File: src/rtl/calculator_muehlbb_pkg.sv
// Shared constants for the calculator tile: opcodes, control-pin indices, flag positions.
package calc_pkg;

    localparam logic [2:0] OP_ADD = 3'd0;
    localparam logic [2:0] OP_SUB = 3'd1;
    localparam logic [2:0] OP_AND = 3'd2;
    localparam logic [2:0] OP_OR  = 3'd3;
    localparam logic [2:0] OP_XOR = 3'd4;
    localparam logic [2:0] OP_SHL = 3'd5;
    localparam logic [2:0] OP_SHR = 3'd6;
    localparam logic [2:0] OP_MUL = 3'd7;

    localparam int UIO_LOAD_A  = 3;
    localparam int UIO_LOAD_B  = 4;
    localparam int UIO_EXEC    = 5;
    localparam int UIO_SHOW_HI = 6;

    localparam int FLAG_CARRY = 7;
    localparam int FLAG_ZERO  = 6;

    localparam logic [7:0] UIO_OE_VALUE = 8'hC0;

endpackage

File: src/rtl/calculator_muehlbb_if.sv
// TinyTapeout-style pin bundle for the calculator tile.
interface calculator_muehlbb_if;
    logic       ena;
    logic [7:0] ui_in;
    logic [7:0] uio_in;
    logic [7:0] uo_out;
    logic [7:0] uio_out;
    logic [7:0] uio_oe;

    modport master (output ena, ui_in, uio_in, input uo_out, uio_out, uio_oe);
    modport slave  (input ena, ui_in, uio_in, output uo_out, uio_out, uio_oe);
endinterface

File: src/rtl/calculator_muehlbb_alu.sv
// Combinational 8-bit ALU. Multiply is only built when CALC_MUL_EN is defined;
// otherwise opcode 111 returns all zeros.
module calc_alu
    import calc_pkg::*;
(
    input  logic [7:0] a,
    input  logic [7:0] b,
    input  logic [2:0] op,
    output logic [7:0] res,
    output logic [7:0] hi,
    output logic       carry
);

    logic [8:0]  sum;
    logic [15:0] shl;
    logic [15:0] shr;

    always_comb begin
        res   = 8'h00;
        hi    = 8'h00;
        carry = 1'b0;
        sum   = 9'h000;
        // Widened shifts keep the last bit shifted out at a fixed position
        shl   = {8'h00, a} << b[2:0];
        shr   = {a, 8'h00} >> b[2:0];
        case (op)
            OP_ADD: begin
                sum   = {1'b0, a} + {1'b0, b};
                res   = sum[7:0];
                carry = sum[8];
            end
            OP_SUB: begin
                res   = a - b;
                carry = (a < b);
            end
            OP_AND: res = a & b;
            OP_OR:  res = a | b;
            OP_XOR: res = a ^ b;
            OP_SHL: begin
                res   = shl[7:0];
                carry = shl[8];
            end
            OP_SHR: begin
                res   = shr[15:8];
                carry = shr[7];
            end
            OP_MUL: begin
`ifdef CALC_MUL_EN
                {hi, res} = a * b;
                carry     = (hi != 8'h00);
`else
                res   = 8'h00;
                hi    = 8'h00;
                carry = 1'b0;
`endif
            end
            default: ;
        endcase
    end

endmodule

File: src/rtl/calculator_muehlbb.sv
// Register-based calculator tile: strobe edge detection, operand/result/flag
// registers and display mux. Optional multiply via CALC_MUL_EN (see calc_alu).
module calculator_muehlbb
    import calc_pkg::*;
(
    input  logic                        clk,
    input  logic                        rst_n,
    calculator_muehlbb_if.slave         bus
);

    logic [7:0] a_q, a_d;
    logic [7:0] b_q, b_d;
    logic [7:0] res_q, res_d;
    logic [7:0] hi_q, hi_d;
    logic       carry_q, carry_d;
    logic       zero_q, zero_d;
    // {exec, load_b, load_a} as sampled on the previous edge
    logic [2:0] hist_q, hist_d;

    logic [2:0] strobe_now;
    logic [2:0] fire;
    logic [7:0] alu_res;
    logic [7:0] alu_hi;
    logic       alu_carry;
    logic       unused_uio;

    assign unused_uio = bus.uio_in[7];

    assign strobe_now = {bus.uio_in[UIO_EXEC], bus.uio_in[UIO_LOAD_B], bus.uio_in[UIO_LOAD_A]};
    assign fire       = strobe_now & ~hist_q & {3{bus.ena}};

    calc_alu u_alu (
        .a     (a_q),
        .b     (b_q),
        .op    (bus.uio_in[2:0]),
        .res   (alu_res),
        .hi    (alu_hi),
        .carry (alu_carry)
    );

    always_comb begin
        hist_d  = strobe_now;
        a_d     = a_q;
        b_d     = b_q;
        res_d   = res_q;
        hi_d    = hi_q;
        carry_d = carry_q;
        zero_d  = zero_q;
        if (fire[0]) a_d = bus.ui_in;
        if (fire[1]) b_d = bus.ui_in;
        // ALU reads the registered operands, so a same-edge load is not seen
        if (fire[2]) begin
            res_d   = alu_res;
            hi_d    = alu_hi;
            carry_d = alu_carry;
            zero_d  = (alu_res == 8'h00);
        end
    end

    always_ff @(posedge clk or negedge rst_n) begin
        if (!rst_n) begin
            hist_q  <= 3'b111;
            a_q     <= 8'h00;
            b_q     <= 8'h00;
            res_q   <= 8'h00;
            hi_q    <= 8'h00;
            carry_q <= 1'b0;
            zero_q  <= 1'b0;
        end else begin
            hist_q  <= hist_d;
            a_q     <= a_d;
            b_q     <= b_d;
            res_q   <= res_d;
            hi_q    <= hi_d;
            carry_q <= carry_d;
            zero_q  <= zero_d;
        end
    end

    always_comb begin
        bus.uo_out                 = bus.uio_in[UIO_SHOW_HI] ? hi_q : res_q;
        bus.uio_out                = 8'h00;
        bus.uio_out[FLAG_CARRY]    = carry_q;
        bus.uio_out[FLAG_ZERO]     = zero_q;
        bus.uio_oe                 = UIO_OE_VALUE;
    end

endmodule

File: src/flat_wrapper.sv
// flat-port wrapper written by rule: the top's interface ports become plain ports
module calculator_muehlbb_flat import calc_pkg::*;
  (clk, rst_n, bus_ena, bus_ui_in, bus_uio_in, bus_uo_out, bus_uio_out, bus_uio_oe);
  calculator_muehlbb_if bus_i ();
  input  logic clk;
  input  logic rst_n;
  input wire logic [$bits(bus_i.ena)-1:0] bus_ena;
  input wire logic [$bits(bus_i.ui_in)-1:0] bus_ui_in;
  input wire logic [$bits(bus_i.uio_in)-1:0] bus_uio_in;
  output wire logic [$bits(bus_i.uo_out)-1:0] bus_uo_out;
  output wire logic [$bits(bus_i.uio_out)-1:0] bus_uio_out;
  output wire logic [$bits(bus_i.uio_oe)-1:0] bus_uio_oe;
  assign bus_i.ena = bus_ena;
  assign bus_i.ui_in = bus_ui_in;
  assign bus_i.uio_in = bus_uio_in;
  assign bus_uo_out = bus_i.uo_out;
  assign bus_uio_out = bus_i.uio_out;
  assign bus_uio_oe = bus_i.uio_oe;
  calculator_muehlbb u_core (.clk(clk), .rst_n(rst_n), .bus(bus_i));
endmodule
File: config.mk
export PLATFORM = ihp-sg13g2
export DESIGN_NAME = calculator_muehlbb_flat
export DESIGN_NICKNAME = d
export VERILOG_FILES = /design/src/rtl/calculator_muehlbb_pkg.sv /design/src/rtl/calculator_muehlbb_if.sv /design/src/rtl/calculator_muehlbb_alu.sv /design/src/rtl/calculator_muehlbb.sv /design/src/flat_wrapper.sv
export SDC_FILE = /design/constraint.sdc
export NUM_CORES = 1
export LEC_CHECK = 0
export BUFFER_PORTS_ARGS = -buffer_cell sg13g2_buf_4
export CORE_ASPECT_RATIO = 0.75
export CORE_MARGIN = 22
export CORE_UTILIZATION = 45
export CTS_CLUSTER_DIAMETER = 100
export CTS_CLUSTER_SIZE = 8
export DETAILED_ROUTE_END_ITERATION = 8
export PLACE_DENSITY = 0.65
export SETUP_SLACK_MARGIN = 0.5
export SYNTH_ARGS = -nofsm -noshare
export SYNTH_HDL_FRONTEND = slang
export SYNTH_SLANG_ARGS = --single-unit
File: constraint.sdc
create_clock -name clk -period 2.7 [get_ports clk]
set_clock_uncertainty 0.1 [all_clocks]
set_input_delay 0.54 -clock clk [delete_from_list [all_inputs] [get_ports clk]]
set_output_delay 0.54 -clock clk [all_outputs]
set_load 0.1 [all_outputs]
Word-level counts from Yosys, hierarchy flattened --
Cells that the tools add are included. W data, S select, Z words.
Word-level totals: register bits 29, input bits 19, output and inout port bits 24, logic and storage cells 29
Cells by class: $add $sub $neg 2, order comparisons 1, equality and inequality tests 7, shift-type cells 2, muxes and demuxes 3, bitwise logic cells 6, reduce and logical (&&, ||, !) cells 2
Operators by type and width (number):
- $pmux W8 S8 | 1
- $shr A16 B3 Y16 | 1
- $eq A3 B3 Y1 const B | 4
- $add A8 B8 Y9 | 1
- $shl A8 B3 Y9 | 1
- $and A8 B8 Y8 | 1
- $logic_not A8 Y1 | 1
- $lt A8 B8 Y1 | 1
- $mux W8 | 1
- $or A8 B8 Y8 | 1
- $sub A8 B8 Y8 | 1
- $xor A8 B8 Y8 | 1
- $and A3 B3 Y3 | 2
- $eq A3 B2 Y1 const B | 2
- $pmux W1 S4 | 1
- $eq A3 B1 Y1 const B | 1
- $logic_not A3 Y1 | 1
- $not A3 Y3 | 1

Longest topological paths before layout --
Gate-level depths: netlist of the first run.
depth after elaboration 3, gate-level depth with buffers 10, mapped depth without buffers 8

Cells and area by module --
Synthesis of the first run repeated with hierarchy kept, for this count alone.
Unflattened totals: cells, all modules 406, area total of the unflattened synthesis 5834.6 µm²
By module, submodules not included:
- calc_alu | instances 1, cells each 294, area each 2995.0 µm², sequential area each 0.0 µm²
- calculator_muehlbb | instances 1, cells each 112, area each 2839.5 µm², sequential area each 1812.6 µm²

Worst setup path after synthesis of the first run --
Ideal clock, no wire load.
path kind in2out, from in bus_uio_in[6], to out bus_uo_out[1], arrival time 1.277 ns, data required time 2.060 ns, setup slack 0.783 ns, cell stages on the path 2, buffers on the path 1, cells stage by stage buf_1 nor2_1
On the way: longest elaborated chain between the ends 1
Ends and longest elaborated chain:
- start, declared | RTL line flat_wrapper.sv:9 | input wire logic [$bits(bus_i.uio_in)-1:0] bus_uio_in;
- $mux W8 | RTL line calculator_muehlbb.sv:81 | bus.uo_out = bus.uio_in[UIO_SHOW_HI] ? hi_q : res_q;
- end, declared | RTL line flat_wrapper.sv:10 | output wire logic [$bits(bus_i.uo_out)-1:0] bus_uo_out;
Every way passes these cells.

Final worst setup path of the first run --
from in bus_uio_in[0], to reg u_core.zero_q
On the way: longest elaborated chain between the ends 3, elaborated cells between the ends (all ways) 10, classes of those cells eq/ne (7); mux (1); reduce/logical (2)
Ends and longest elaborated chain:
- $eq A3 B3 Y1 (tied with other cells) | RTL line calculator_muehlbb_alu.sv:26 | case (op)
- $pmux W8 S8 (*) | RTL line calculator_muehlbb_alu.sv:26
- $logic_not A8 Y1 (*) | RTL line calculator_muehlbb.sv:56 | zero_d = (alu_res == 8'h00);
- end signal, assigned | RTL line calculator_muehlbb.sv:76 | zero_q <= zero_d;
- end, declared | RTL line calculator_muehlbb.sv:16 | logic zero_q, zero_d;
Every way passes the cells marked *; elsewhere a longest branch is shown, timed or not. A chain may end at the register's enable or synchronous reset.

==> run_results.csv, run 1 <==
group,metric,value,unit
routing,wl_metal4,403,um
global_routing,grt-ovfl-total,0,
global_routing,antenna_found_initial,0,
layout,diodes,0,
clock_tree,cts_tree,"built",
floorplanning,std_cell_rows,25,
timing,rsz0062_at_grt,"false",
global_routing,grt_max_degree,9,
global_routing,grt_pass1_wl,19300,um
routing,wl_per_cell,27.3,um
placement,dpl-instance-area,5630,sq um
floorplanning,core_area,12000,sq um
floorplanning,die_h,139,um
layout,multiInputGateArea,3350,sq um
setup_path,arrival,2.12,ns
routing,routed_wl,12200,um
setup_path,worstPathRequired,2.70,ns
synth,synth_compound_area_share,17.8,%
synth,synth_cell_types,39,
timing,period_share,78.5,%
synth,synthTopCellsByCount,"42 x buf_1, 37 x mux2_1, 34 x nand2_1",
layout,fin_area,5800,sq um
placement,gp_congestion,0.509,
timing,drv_fanout,0,
synth,synth_ff_type,"dfrbpq_1",
setup_path,critPathKind,"input port to flip-flop",
job,cap_violations,0,
routing,first_iter_violations,176,
synth,synth_area_leaders,"dfrbpq_1 26%, mux2_1 12%, buf_1 5.6%",
synth,synth.top_cell.area_share,26.0,%
floorplanning,die_area,23900,sq um
layout,fin_nets,465,
global_routing,grt_pass1_vias,3016,
power,p_per_area,315,nW/um^2
power,vdd_drop_max,0.00396,V
layout,synthToLayoutAreaGrowth,6.04,%
floorplanning,tapCellCount,0,
routing,via_per_inst,6.49,
timing,timing.fmax,472,MHz
timing,min_period,2.12,ns
timing,hold_viol,0,
placement,numPortBuffers,27,
clock_tree,clock_latency,0.22,ns
synth,yosysWarningCount,1,
synth,synth_xor_area_share,3.19,%
synth,synth_most_common_cell,"buf_1",
placement,dp_hpwl,9730,um
routing,drc,0,
clock_tree,clkSlewWorstSetupHoldPaths,0.04,ns
layout,fill_cells,731,
routing,wl_metal3,6130,um
synth,synth_top_cell_by_area,"dfrbpq_1",
layout,layout-drive-gt1-share,10.1,%
routing,postRouteAntennaNets,0,
min_path,hp-class,"flip-flop to flip-flop",
global_routing,grt_usage,7.15,%
synth,syn-cell-area,5470,sq um
floorplanning,ioPinCount,43,
setup_path,start_kind,"input port",
floorplanning,die_w,171,um
synth,ys_ff_latch,29,
timing,tightestPinTransition,0.641,ns
timing,setup_viol,0,
synth,ys_seq_area_share,26.0,%
synth,synth_simple_gate_area_share,26.9,%
setup_path,worstSetupEndpointType,"flip-flop",
power,cellLeakagePower,0.412,uW
clock_tree,cts_root_buf,"buf_4",
timing,slew_headroom,74.4,%
floorplanning,start_util,45.7,%
clock_tree,cts_num_sinks,29,
synth,avgSynthCellArea,13.1,sq um
layout,seqCellArea,1420,sq um
outcome,status,"finished clean",
timing,maxSlewViolCount,0,
routing,wl_metal2,5620,um
clock_tree,cts.hold.buffers_added,0,
clock_tree,cts-buffers-inserted,9,
synth,synth_comb_area_leader,"simple AND/OR/NAND/NOR gates",
routing,drt_pre_antenna_iters,4,
routing,num_vias,2902,
clock_tree,cts_max_path_buffers,2,
synth,syn-instance-count,417,
timing,tns,0,ns
setup_path,worst-path-max-fanout,8,
synth,synth_mux_area_share,13.3,%
clock_tree,htree_levels,3,
==> path summary, 6_finish.rpt <==
| check | startpoint | endpoint | slack [ns] | cells past startpoint |
|---|---|---|---|---|
| max in group asynchronous | rst_n | u_core.hist_q[1] | 1.57 | 3 |
| worst min register to register | u_core.res_q[7] | u_core.res_q[7] | 0.18 | 2 |
| min in group asynchronous | rst_n | u_core.res_q[1] | 0.42 | 1 |
| worst max register to register | u_core.a_q[1] | u_core.zero_q | 0.67 | 9 |
| worst min-delay path | u_core.res_q[7] | u_core.res_q[7] | 0.18 | 2 |
| worst max-delay path | bus_uio_in[0] | u_core.zero_q | 0.58 | 11 |
==> what timing repair did <==
| action | CTS | global route |
|---|---|---|
| gates resized for setup | 0 | 1 |
| setup buffers | 0 | 2 |
| endpoints found under the setup margin | 0 | 2 |
==> critical path, stage by stage <==
cell,delay [ns]
buf_4,0.09
buf_1,0.18
buf_1,0.20
nor3_1,0.19
nand3_1,0.10
a21oi_1,0.08
a221oi_1,0.09
nand4_1,0.15
a21o_1,0.15
nor4_2,0.20
a21o_1,0.15
==> cells in the final DEF, fill, tap and decap left out <==
cell and instances:
a21oi_1 30, nand3b_1 8, nand3_1 12, nand4_1 6, nor2_1 28, xnor2_1 8
nand2b_2 1, a21oi_2 1, buf_2 2, nor4_1 8, o21ai_1 31, and2_1 9
buf_1 35, mux2_1 37, nand2b_1 17, inv_2 1, tielo 12, mux2_2 1
xor2_1 4, or2_1 4, or3_1 1, and4_1 2, nor2_2 1, nor2b_1 12
and3_1 1, dfrbpq_1 29, nand2_1 34, buf_4 36, tiehi 2, or4_1 1
nor4_2 2, inv_1 23, a22oi_1 11, mux4_1 1, nor3_1 15, a21o_1 9
a221oi_1 12
==> final cells by class <==
cell class / count / share of cell area, %
clock buffer: 9 / 2.25
clock inverter: 3 / 0.282
inverter: 21 / 2.00
multi-input combinational: 307 / 57.7
sequential: 29 / 24.5
tie: 14 / 1.75
timing repair buffer: 64 / 11.5
==> state kept, by name, indices dropped and copies added, names as in the netlist <==
name and cells:
u_core.zero_q 1, u_core.res_q 8, u_core.hist_q 3, u_core.a_q 8
u_core.carry_q 1, u_core.b_q 8
==> power breakdown <==
group | internal (uW) | switching (uW)
Clock | 125 | 111
Sequential | 697 | 56.3
Combinational | 323 | 513
Total | 1150 | 680
==> through the flow <==
step / instances / utilization, % / setup slack, ns / hold slack, ns / power, uW
after CTS: 445 / 48.3 / 0.596 / 0.186 / 1820
after floorplan: 429 / - / 0.783 / 0.160 / 1440
final: 447 / 48.4 / 0.579 / 0.183 / 1830
after detailed placement: 433 / 47.0 / 0.414 / 0.176 / 1580
after global placement: 433 / 47.0 / 0.453 / 0.172 / 1570
after global routing: 447 / 48.4 / 0.501 / 0.207 / 1940
==> logic make-up after synthesis <==
kind of cell,count (synthesis)
AOI/OAI and AO/OA,94
muxes,39
xor gates and xnor gates,12
other,2
buffers and inverters,79
and+or+nand+nor,162
DFF,29
==> routing by layer <==
metal   global-route usage (%)  part of all wire (%)
Metal2                    15.7                    46
Metal3                    12.9                    50
Metal4                   0.284                   3.3
Metal5                       0                  0.34
No activity file was read; power rests on OpenSTA's default activity.
==> inputs of run 2 (changes only) <==
--- a/config.mk
+++ b/config.mk
@@ -5,6 +5,7 @@
 export SDC_FILE = /design/constraint.sdc
 export NUM_CORES = 1
 export LEC_CHECK = 0
+export ABC_AREA = 1
 export BUFFER_PORTS_ARGS = -buffer_cell sg13g2_buf_4
 export CORE_ASPECT_RATIO = 0.75
 export CORE_MARGIN = 22
@@ -12,7 +13,7 @@
 export CTS_CLUSTER_DIAMETER = 100
 export CTS_CLUSTER_SIZE = 8
 export DETAILED_ROUTE_END_ITERATION = 8
-export PLACE_DENSITY = 0.65
+export PLACE_DENSITY = 0.66
 export SETUP_SLACK_MARGIN = 0.5
 export SYNTH_ARGS = -nofsm -noshare
 export SYNTH_HDL_FRONTEND = slang
==> constraint.sdc (replaced) <==
create_clock -name clk -period 2.1 [get_ports clk]
set_clock_uncertainty 0.1 [all_clocks]
set_input_delay 0.42 -clock clk [delete_from_list [all_inputs] [get_ports clk]]
set_output_delay 0.42 -clock clk [all_outputs]
set_load 0.1 [all_outputs]
==> run 2 against run 1 <==
Effect of this change: global-route usage decreased by 0.80 points; via count decreased by 8.2%; critical path depth increased by 4; core utilization increased by 5.0 points; die area decreased by 11%; sequential power increased by 23%; final area decreased by 6.6%; register-to-register slack got worse by 0.17 ns; sequential share of layout area increased by 1.9 points; largest cell class unchanged; largest power group is now registers; highest routed layer unchanged.
==> run_results.csv, run 2 <==
group,metric,value,unit
power,power_switching,686,uW
synth,avgSynthCellArea,11.4,sq um
synth,yosysWarningCount,1,
clock_tree,cts-buffers-inserted,9,
global_routing,grt_max_degree,9,
clock_tree,clkSlewWorstSetupHoldPaths,0.04,ns
synth,synth_cell_types,30,
timing,drv_fanout,0,
power,clkPwrFrac,14.9,%
global_routing,grt_pass1_wl,15600,um
routing,num_vias,2664,
placement,gp_congestion,0.505,
setup_path,critPathKind,"input port to flip-flop",
power,p_per_area,366,nW/um^2
routing,wl_per_cell,20.5,um
floorplanning,std_cell_rows,23,
setup_path,r2r-end,"u_core.zero_q",
layout,final_cell_mix,"77 x nand2_1, 54 x inv_1, 46 x o21ai_1, 37 x buf_1, 36 x buf_4",
synth,ys_ff_latch,29,
setup_path,worstPathRequired,2.10,ns
power,vdd_drop_max,0.00603,V
power,power.internal,1290,uW
outcome,status,"finished clean",
power,combPwrFrac,38.2,%
routing,via_per_inst,5.62,
floorplanning,die_w,161,um
layout,layout-drive-gt1-share,19.4,%
clock_tree,cts_root_buf,"buf_4",
global_routing,grt_pass1_vias,2689,
synth,synthTopCellsByCount,"82 x nand2_1, 53 x inv_1, 46 x o21ai_1",
placement,dp_hpwl,7920,um
global_routing,grt-ovfl-total,0,
power,seq_power_share,46.9,%
clock_tree,cts_tree,"built",
setup_path,crit_end,"u_core.zero_q",
timing,tns,0,ns
synth,syn-cell-area,4630,sq um
layout,fin_nets,492,
timing,hold_viol,0,
timing,timing.fmax,618,MHz
layout,top_regs,"u_core.a_q: 8 flops, u_core.b_q: 8 flops, u_core.res_q: 8 flops",
power,swShare,34.7,%
timing,min_period,1.62,ns
timing,slew_headroom,88.5,%
routing,drc,0,
setup_path,worst-path-max-fanout,5,
setup_path,worstSetupEndpointType,"flip-flop",
job,cap_violations,0,
routing,first_iter_violations,113,
floorplanning,core_area,10100,sq um
routing,drt_pre_antenna_iters,4,
floorplanning,tapCellCount,0,
setup_path,r2r_start,"u_core.b_q[0]",
timing,setup_viol,0,
floorplanning,ioPinCount,43,
layout,synthToLayoutAreaGrowth,16.9,%
clock_tree,cts_num_sinks,29,
setup_path,cp_slowest_stage_delay,0.12,ns
synth,synth_ff_type,"dfrbpq_1",
routing,postRouteAntennaNets,0,
timing,maxSlewViolCount,0,
synth,synth_top_cell_by_area,"dfrbpq_1",
routing,routed_wl,9710,um
setup_path,crit_cells,15,
synth,synth.top_cell.area_share,30.7,%
setup_path,crit_path_cell_trace,"buf_4 > inv_1 > nand4_1 > buf_1 > buf_1 > nor2_1 > nor2_1 > nor2b_2 > nand3_1 > nor2_2 > nand2_2 > nor2_2 > nor2b_2 > nand3_1 > nand2_1",
global_routing,grt_usage,6.35,%
setup_path,arrival,1.62,ns
setup_path,r2r_cells,15,
layout,final_common_cell,"nand2_1",
setup_path,crit_slowest_cell,"nor2b_2",
layout,utilization,53.4,%
placement,numPortBuffers,27,
floorplanning,die_area,21200,sq um
floorplanning,start_util,45.6,%
setup_path,reg2reg_slack,0.50,ns
setup_path,critPathBufInv,4,
global_routing,antenna_found_initial,0,
timing,rsz0062_at_grt,"true",
synth,synth_area_leaders,"dfrbpq_1 31%, nand2_1 13%, o21ai_1 9.0%",
power,cellLeakagePower,0.318,uW
clock_tree,htree_levels,3,
synth,ys_seq_area_share,30.7,%
clock_tree,clock_latency,0.22,ns
timing,tightestPinTransition,0.288,ns
min_path,hp-class,"flip-flop to flip-flop",
layout,diodes,0,
synth,synth_most_common_cell,"nand2_1",
setup_path,crit_family,"simple AND/OR/NAND/NOR gates",
synth,syn-instance-count,407,
timing,period_share,77.0,%
setup_path,start_kind,"input port",
clock_tree,cts_max_path_buffers,2,
setup_path,worstSetupStartpoint,"bus_uio_in[0]",
floorplanning,die_h,132,um
-- run 2: changes by cell type in the layout (fill, tap and decap cells not counted), moves of 15 or more --
cell / previous run / this run
inv_1: 23 / 54
mux2_1: 37 / 2
nand2_1: 34 / 77
nand2_2: 0 / 19
nand3_1: 12 / 28
o21ai_1: 31 / 46
-- run 2: what timing repair did --
item | CTS | global route
pin swaps | 1 | 12
hold buffers | 0 | 0
setup endpoints to repair | 4 | 4
resized for setup | 13 | 17
setup buffers | 5 | 17
-- run 2: routing by layer --
metal	global-route usage [%]	routed length, um	vias to the layer above
Metal5	0	90	-
Metal4	0.0216	225	5
Metal2	14.2	4810	1174
Metal1	-	-	1440
Metal3	11.4	4580	45
-- run 2: logic make-up after synthesis --
kind of cell / after synthesis / share of synthesized area [%]
buffers and inverters: 85 / 13.5
AO/OA/AOI/OAI: 86 / 17.7
other: 2 / 0.314
multiplexers: 2 / 0.784
flip-flops: 29 / 30.7
XOR/XNOR: 5 / 1.57
AND/OR/NAND/NOR: 198 / 35.4
-- run 2: worst min path at each step --
stage	from	slack, ns	cells past startpoint	endpoint
after floorplan	u_core.zero_q	0.17	2	u_core.zero_q
after global placement	u_core.res_q[7]	0.18	2	u_core.res_q[7]
after detailed placement	u_core.res_q[7]	0.19	2	u_core.res_q[7]
after CTS	u_core.res_q[7]	0.20	2	u_core.res_q[7]
after global routing	bus_uio_in[5]	0.20	2	u_core.hist_q[2]
final	u_core.res_q[7]	0.19	2	u_core.res_q[7]
-- run 2: cell type report --
cell class	count	area (sq um)
inverters	57	325
tie cells	14	102
clock buffers	9	131
multi-input cells	291	2640
fillers	633	4730
repair buffers	71	767
flip-flops and latches	29	1430
clock inverters	3	16.3
-- run 2: power by group through the flow --
stage	Sequential (uW)	Clock (uW)	Combinational (uW)
global placement	932	0	676
detailed placement	933	0	684
CTS	928	304	710
floorplan	908	0	571
global route	940	328	829
finish	929	295	756
-- run 2: through the flow --
step                total power (uW)  setup slack (ns)  hold WS (ns)  instance area, sq um  instances
global placement                1610             0.221         0.183                  4970        440
global route                    2100             0.383         0.201                  5410        474
finish                          1980             0.482         0.193                  5410        474
detailed placement              1620             0.209         0.185                  4970        440
CTS                             1940             0.500         0.197                  5210        457
floorplan                       1480             0.497         0.169                  4730        419
-- run 2: worst register-to-register path, stage delays in order, from the launching register on --
cell,delay (ns)
dfrbpq_2,0.25
buf_8,0.11
nand2_1,0.05
o21ai_1,0.07
nand2b_1,0.09
o21ai_1,0.06
nor2_1,0.06
nor2_1,0.08
nor2b_2,0.12
nand3_1,0.12
nor2_2,0.08
nand2_2,0.05
nor2_2,0.05
nor2b_2,0.10
nand3_1,0.07
nand2_1,0.04
==> inputs of run 3 (changes only) <==
--- a/config.mk
+++ b/config.mk
@@ -13,7 +13,7 @@
 export CTS_CLUSTER_DIAMETER = 100
 export CTS_CLUSTER_SIZE = 8
 export DETAILED_ROUTE_END_ITERATION = 8
-export PLACE_DENSITY = 0.66
+export PLACE_DENSITY = 0.69
 export SETUP_SLACK_MARGIN = 0.5
 export SYNTH_ARGS = -nofsm -noshare
 export SYNTH_HDL_FRONTEND = slang
==> constraint.sdc (replaced) <==
create_clock -name clk -period 1.4 [get_ports clk]
set_clock_uncertainty 0.1 [all_clocks]
set_input_delay 0.28 -clock clk [delete_from_list [all_inputs] [get_ports clk]]
set_output_delay 0.28 -clock clk [all_outputs]
set_load 0.1 [all_outputs]
==> run 3 against run 2 <==
Effect of this change: the flow now finishes with violations (setup timing); sequential share of layout area down 5.0 points; critical path type is now flip-flop to flip-flop; worst hold slack worse by 0.12 ns; final area up 24%; non-clock buffer count up 136; cell count up 29%; clock-buffer cell count up 3; setup slack worse by 0.67 ns; flip-flop and latch count unchanged; register-to-register slack worse by 0.68 ns; die area unchanged; core utilization up 13 points.
==> run_results.csv, run 3 (same netlist as run 2, synthesis figures left out) <==
group,metric,value,unit
layout,seqCellArea,1440,sq um
setup_path,crit_slowest_cell,"dfrbpq_2",
layout,fin_nets,628,
job,cap_violations,0,
clock_tree,cts_num_sinks,29,
placement,dpl-instance-area,5910,sq um
global_routing,grt-ovfl-total,0,
routing,drt_pre_antenna_iters,4,
timing,slew_headroom,89.7,%
routing,first_iter_violations,119,
timing,hold_viol,0,
setup_path,worstSetupEndpointType,"flip-flop",
setup_path,worst-path-max-fanout,8,
clock_tree,cts_root_buf,"buf_4",
outcome,violations,"setup timing",
placement,dp_hpwl,9200,um
layout,final_cell_mix,"161 x buf_1, 72 x nand2_1, 48 x inv_1, 46 x o21ai_1, 28 x nand3_1",
global_routing,grt_pass1_wl,18400,um
min_path,hold_depth,2,
routing,via_per_inst,5.17,
outcome,status,"finished, violations left",
setup_path,critPathKind,"flip-flop to flip-flop",
setup_path,cp_slowest_stage_delay,0.23,ns
routing,postRouteAntennaNets,0,
placement,gp_congestion,0.509,
setup_path,arrival,1.60,ns
timing,maxSlewViolCount,0,
floorplanning,start_util,45.6,%
timing,drv_fanout,0,
power,vdd_drop_max,0.00585,V
setup_path,worstPathRequired,1.41,ns
timing,min_period,1.58,ns
setup_path,cp_common_cell,"nand2_2",
power,cellLeakagePower,0.251,uW
layout,layout-drive-gt1-share,22.7,%
timing,timing.fmax,632,MHz
timing,rsz0062_at_grt,"true",
timing,setup_viol,7,
floorplanning,die_h,132,um
layout,multiInputGateArea,2740,sq um
clock_tree,cts_tree,"built",
setup_path,r2r_cells,15,
clock_tree,clock_latency,0.22,ns
clock_tree,htree_levels,3,
setup_path,crit_cells,15,
global_routing,grt_usage,7.57,%
layout,top_regs,"u_core.a_q: 8 flops, u_core.b_q: 8 flops, u_core.res_q: 8 flops",
timing,period_share,113,%
layout,fill_cells,575,
floorplanning,die_w,161,um
routing,drc,0,
global_routing,grt_max_degree,9,
global_routing,antenna_found_initial,0,
setup_path,crit_path_cell_trace,"buf_8 > nand2_2 > buf_2 > o21ai_1 > o21ai_1 > nor2_2 > nand2_2 > nor2b_1 > nand2_2 > nor2_2 > nand2_2 > nor2_2 > nor2b_2 > nand3_1 > nand2_1",
floorplanning,ioPinCount,43,
routing,routed_wl,11700,um
timing,fin_ws,-0.183,ns
floorplanning,core_area,10100,sq um
global_routing,grt_pass1_vias,3170,
clock_tree,cts-buffers-inserted,9,
timing,tns,-1.04,ns
setup_path,crit_family,"simple AND/OR/NAND/NOR gates",
power,p_per_area,511,nW/um^2
layout,final_common_cell,"buf_1",
power,p_total,3440,uW
placement,numPortBuffers,27,
clock_tree,cts_max_path_buffers,2,
layout,synthToLayoutAreaGrowth,45.3,%
setup_path,start_kind,"flip-flop",
placement,pre_cts_ws,-0.255,ns
layout,fin_area,6720,sq um
floorplanning,die_area,21200,sq um
min_path,hp-class,"input port to flip-flop",
timing,tightestPinTransition,0.258,ns
clock_tree,clkSlewWorstSetupHoldPaths,0.04,ns
floorplanning,tapCellCount,0,
setup_path,critPathBufInv,2,
layout,diodes,0,
routing,num_vias,3171,
routing,wl_per_cell,19.0,um
floorplanning,std_cell_rows,23,
-- run 3: timing repair --
| action | 4_1_cts | 5_1_grt |
|---|---|---|
| pin swaps | 20 | 9 |
| cloned | 0 | 0 |
| hold buffers | 0 | 0 |
| setup endpoints to repair | 24 | 28 |
| gates resized for setup | 35 | 26 |
| setup buffers | 35 | 13 |
-- run 3: stage by stage --
step	util, %	std cells	hold slack, ns
after CTS	64.3	600	0.0640
after detailed placement	58.3	550	0.188
after global routing	66.3	613	0.0442
final	66.3	613	0.0734
after floorplan	-	419	0.169
after global placement	58.3	550	0.183
-- run 3: worst reg2reg max path: stages (launching register included) --
cell	delay (ns)
dfrbpq_2	0.23
buf_8	0.10
nand2_2	0.08
buf_2	0.11
o21ai_1	0.09
o21ai_1	0.08
nor2_2	0.10
nand2_2	0.07
nor2b_1	0.08
nand2_2	0.07
nor2_2	0.06
nand2_2	0.06
nor2_2	0.05
nor2b_2	0.10
nand3_1	0.06
nand2_1	0.04
-- run 3: power breakdown --
group | switching (uW) | internal [uW]
sequential | 83.9 | 1310
clock | 223 | 265
combinational | 894 | 666
total | 1200 | 2240
-- run 3: path summary, 6_finish.rpt --
kind / start / end / slack [ns]
hold reg to reg: u_core.b_q[6] / u_core.b_q[6] / 0.23
max in group asynchronous: rst_n / u_core.a_q[1] / 0.72
setup / recovery: u_core.b_q[0] / u_core.zero_q / -0.18
hold / removal: bus_uio_in[4] / u_core.hist_q[1] / 0.07
setup reg to reg: u_core.b_q[0] / u_core.zero_q / -0.18
min in group asynchronous: rst_n / u_core.zero_q / 0.17
-- run 3: cell type report --
cell class	count	area share, %
Sequential cell	29	21.4
Inverter	57	5.10
Timing Repair Buffer	207	28.8
Clock inverter	3	0.243
Clock buffer	12	2.27
Multi-Input combinational cell	291	40.7
Tie cell	14	1.51
-- run 3: per-layer routing --
| layer | routed length, um | vias to the layer above | global-route usage [%] |
|---|---|---|---|
| Metal4 | 464 | 0 | 0.237 |
| Metal3 | 5280 | 88 | 12.6 |
| Metal2 | 5930 | 1367 | 18.1 |
| Metal5 | 0 | - | 0 |
| Metal1 | - | 1716 | - |
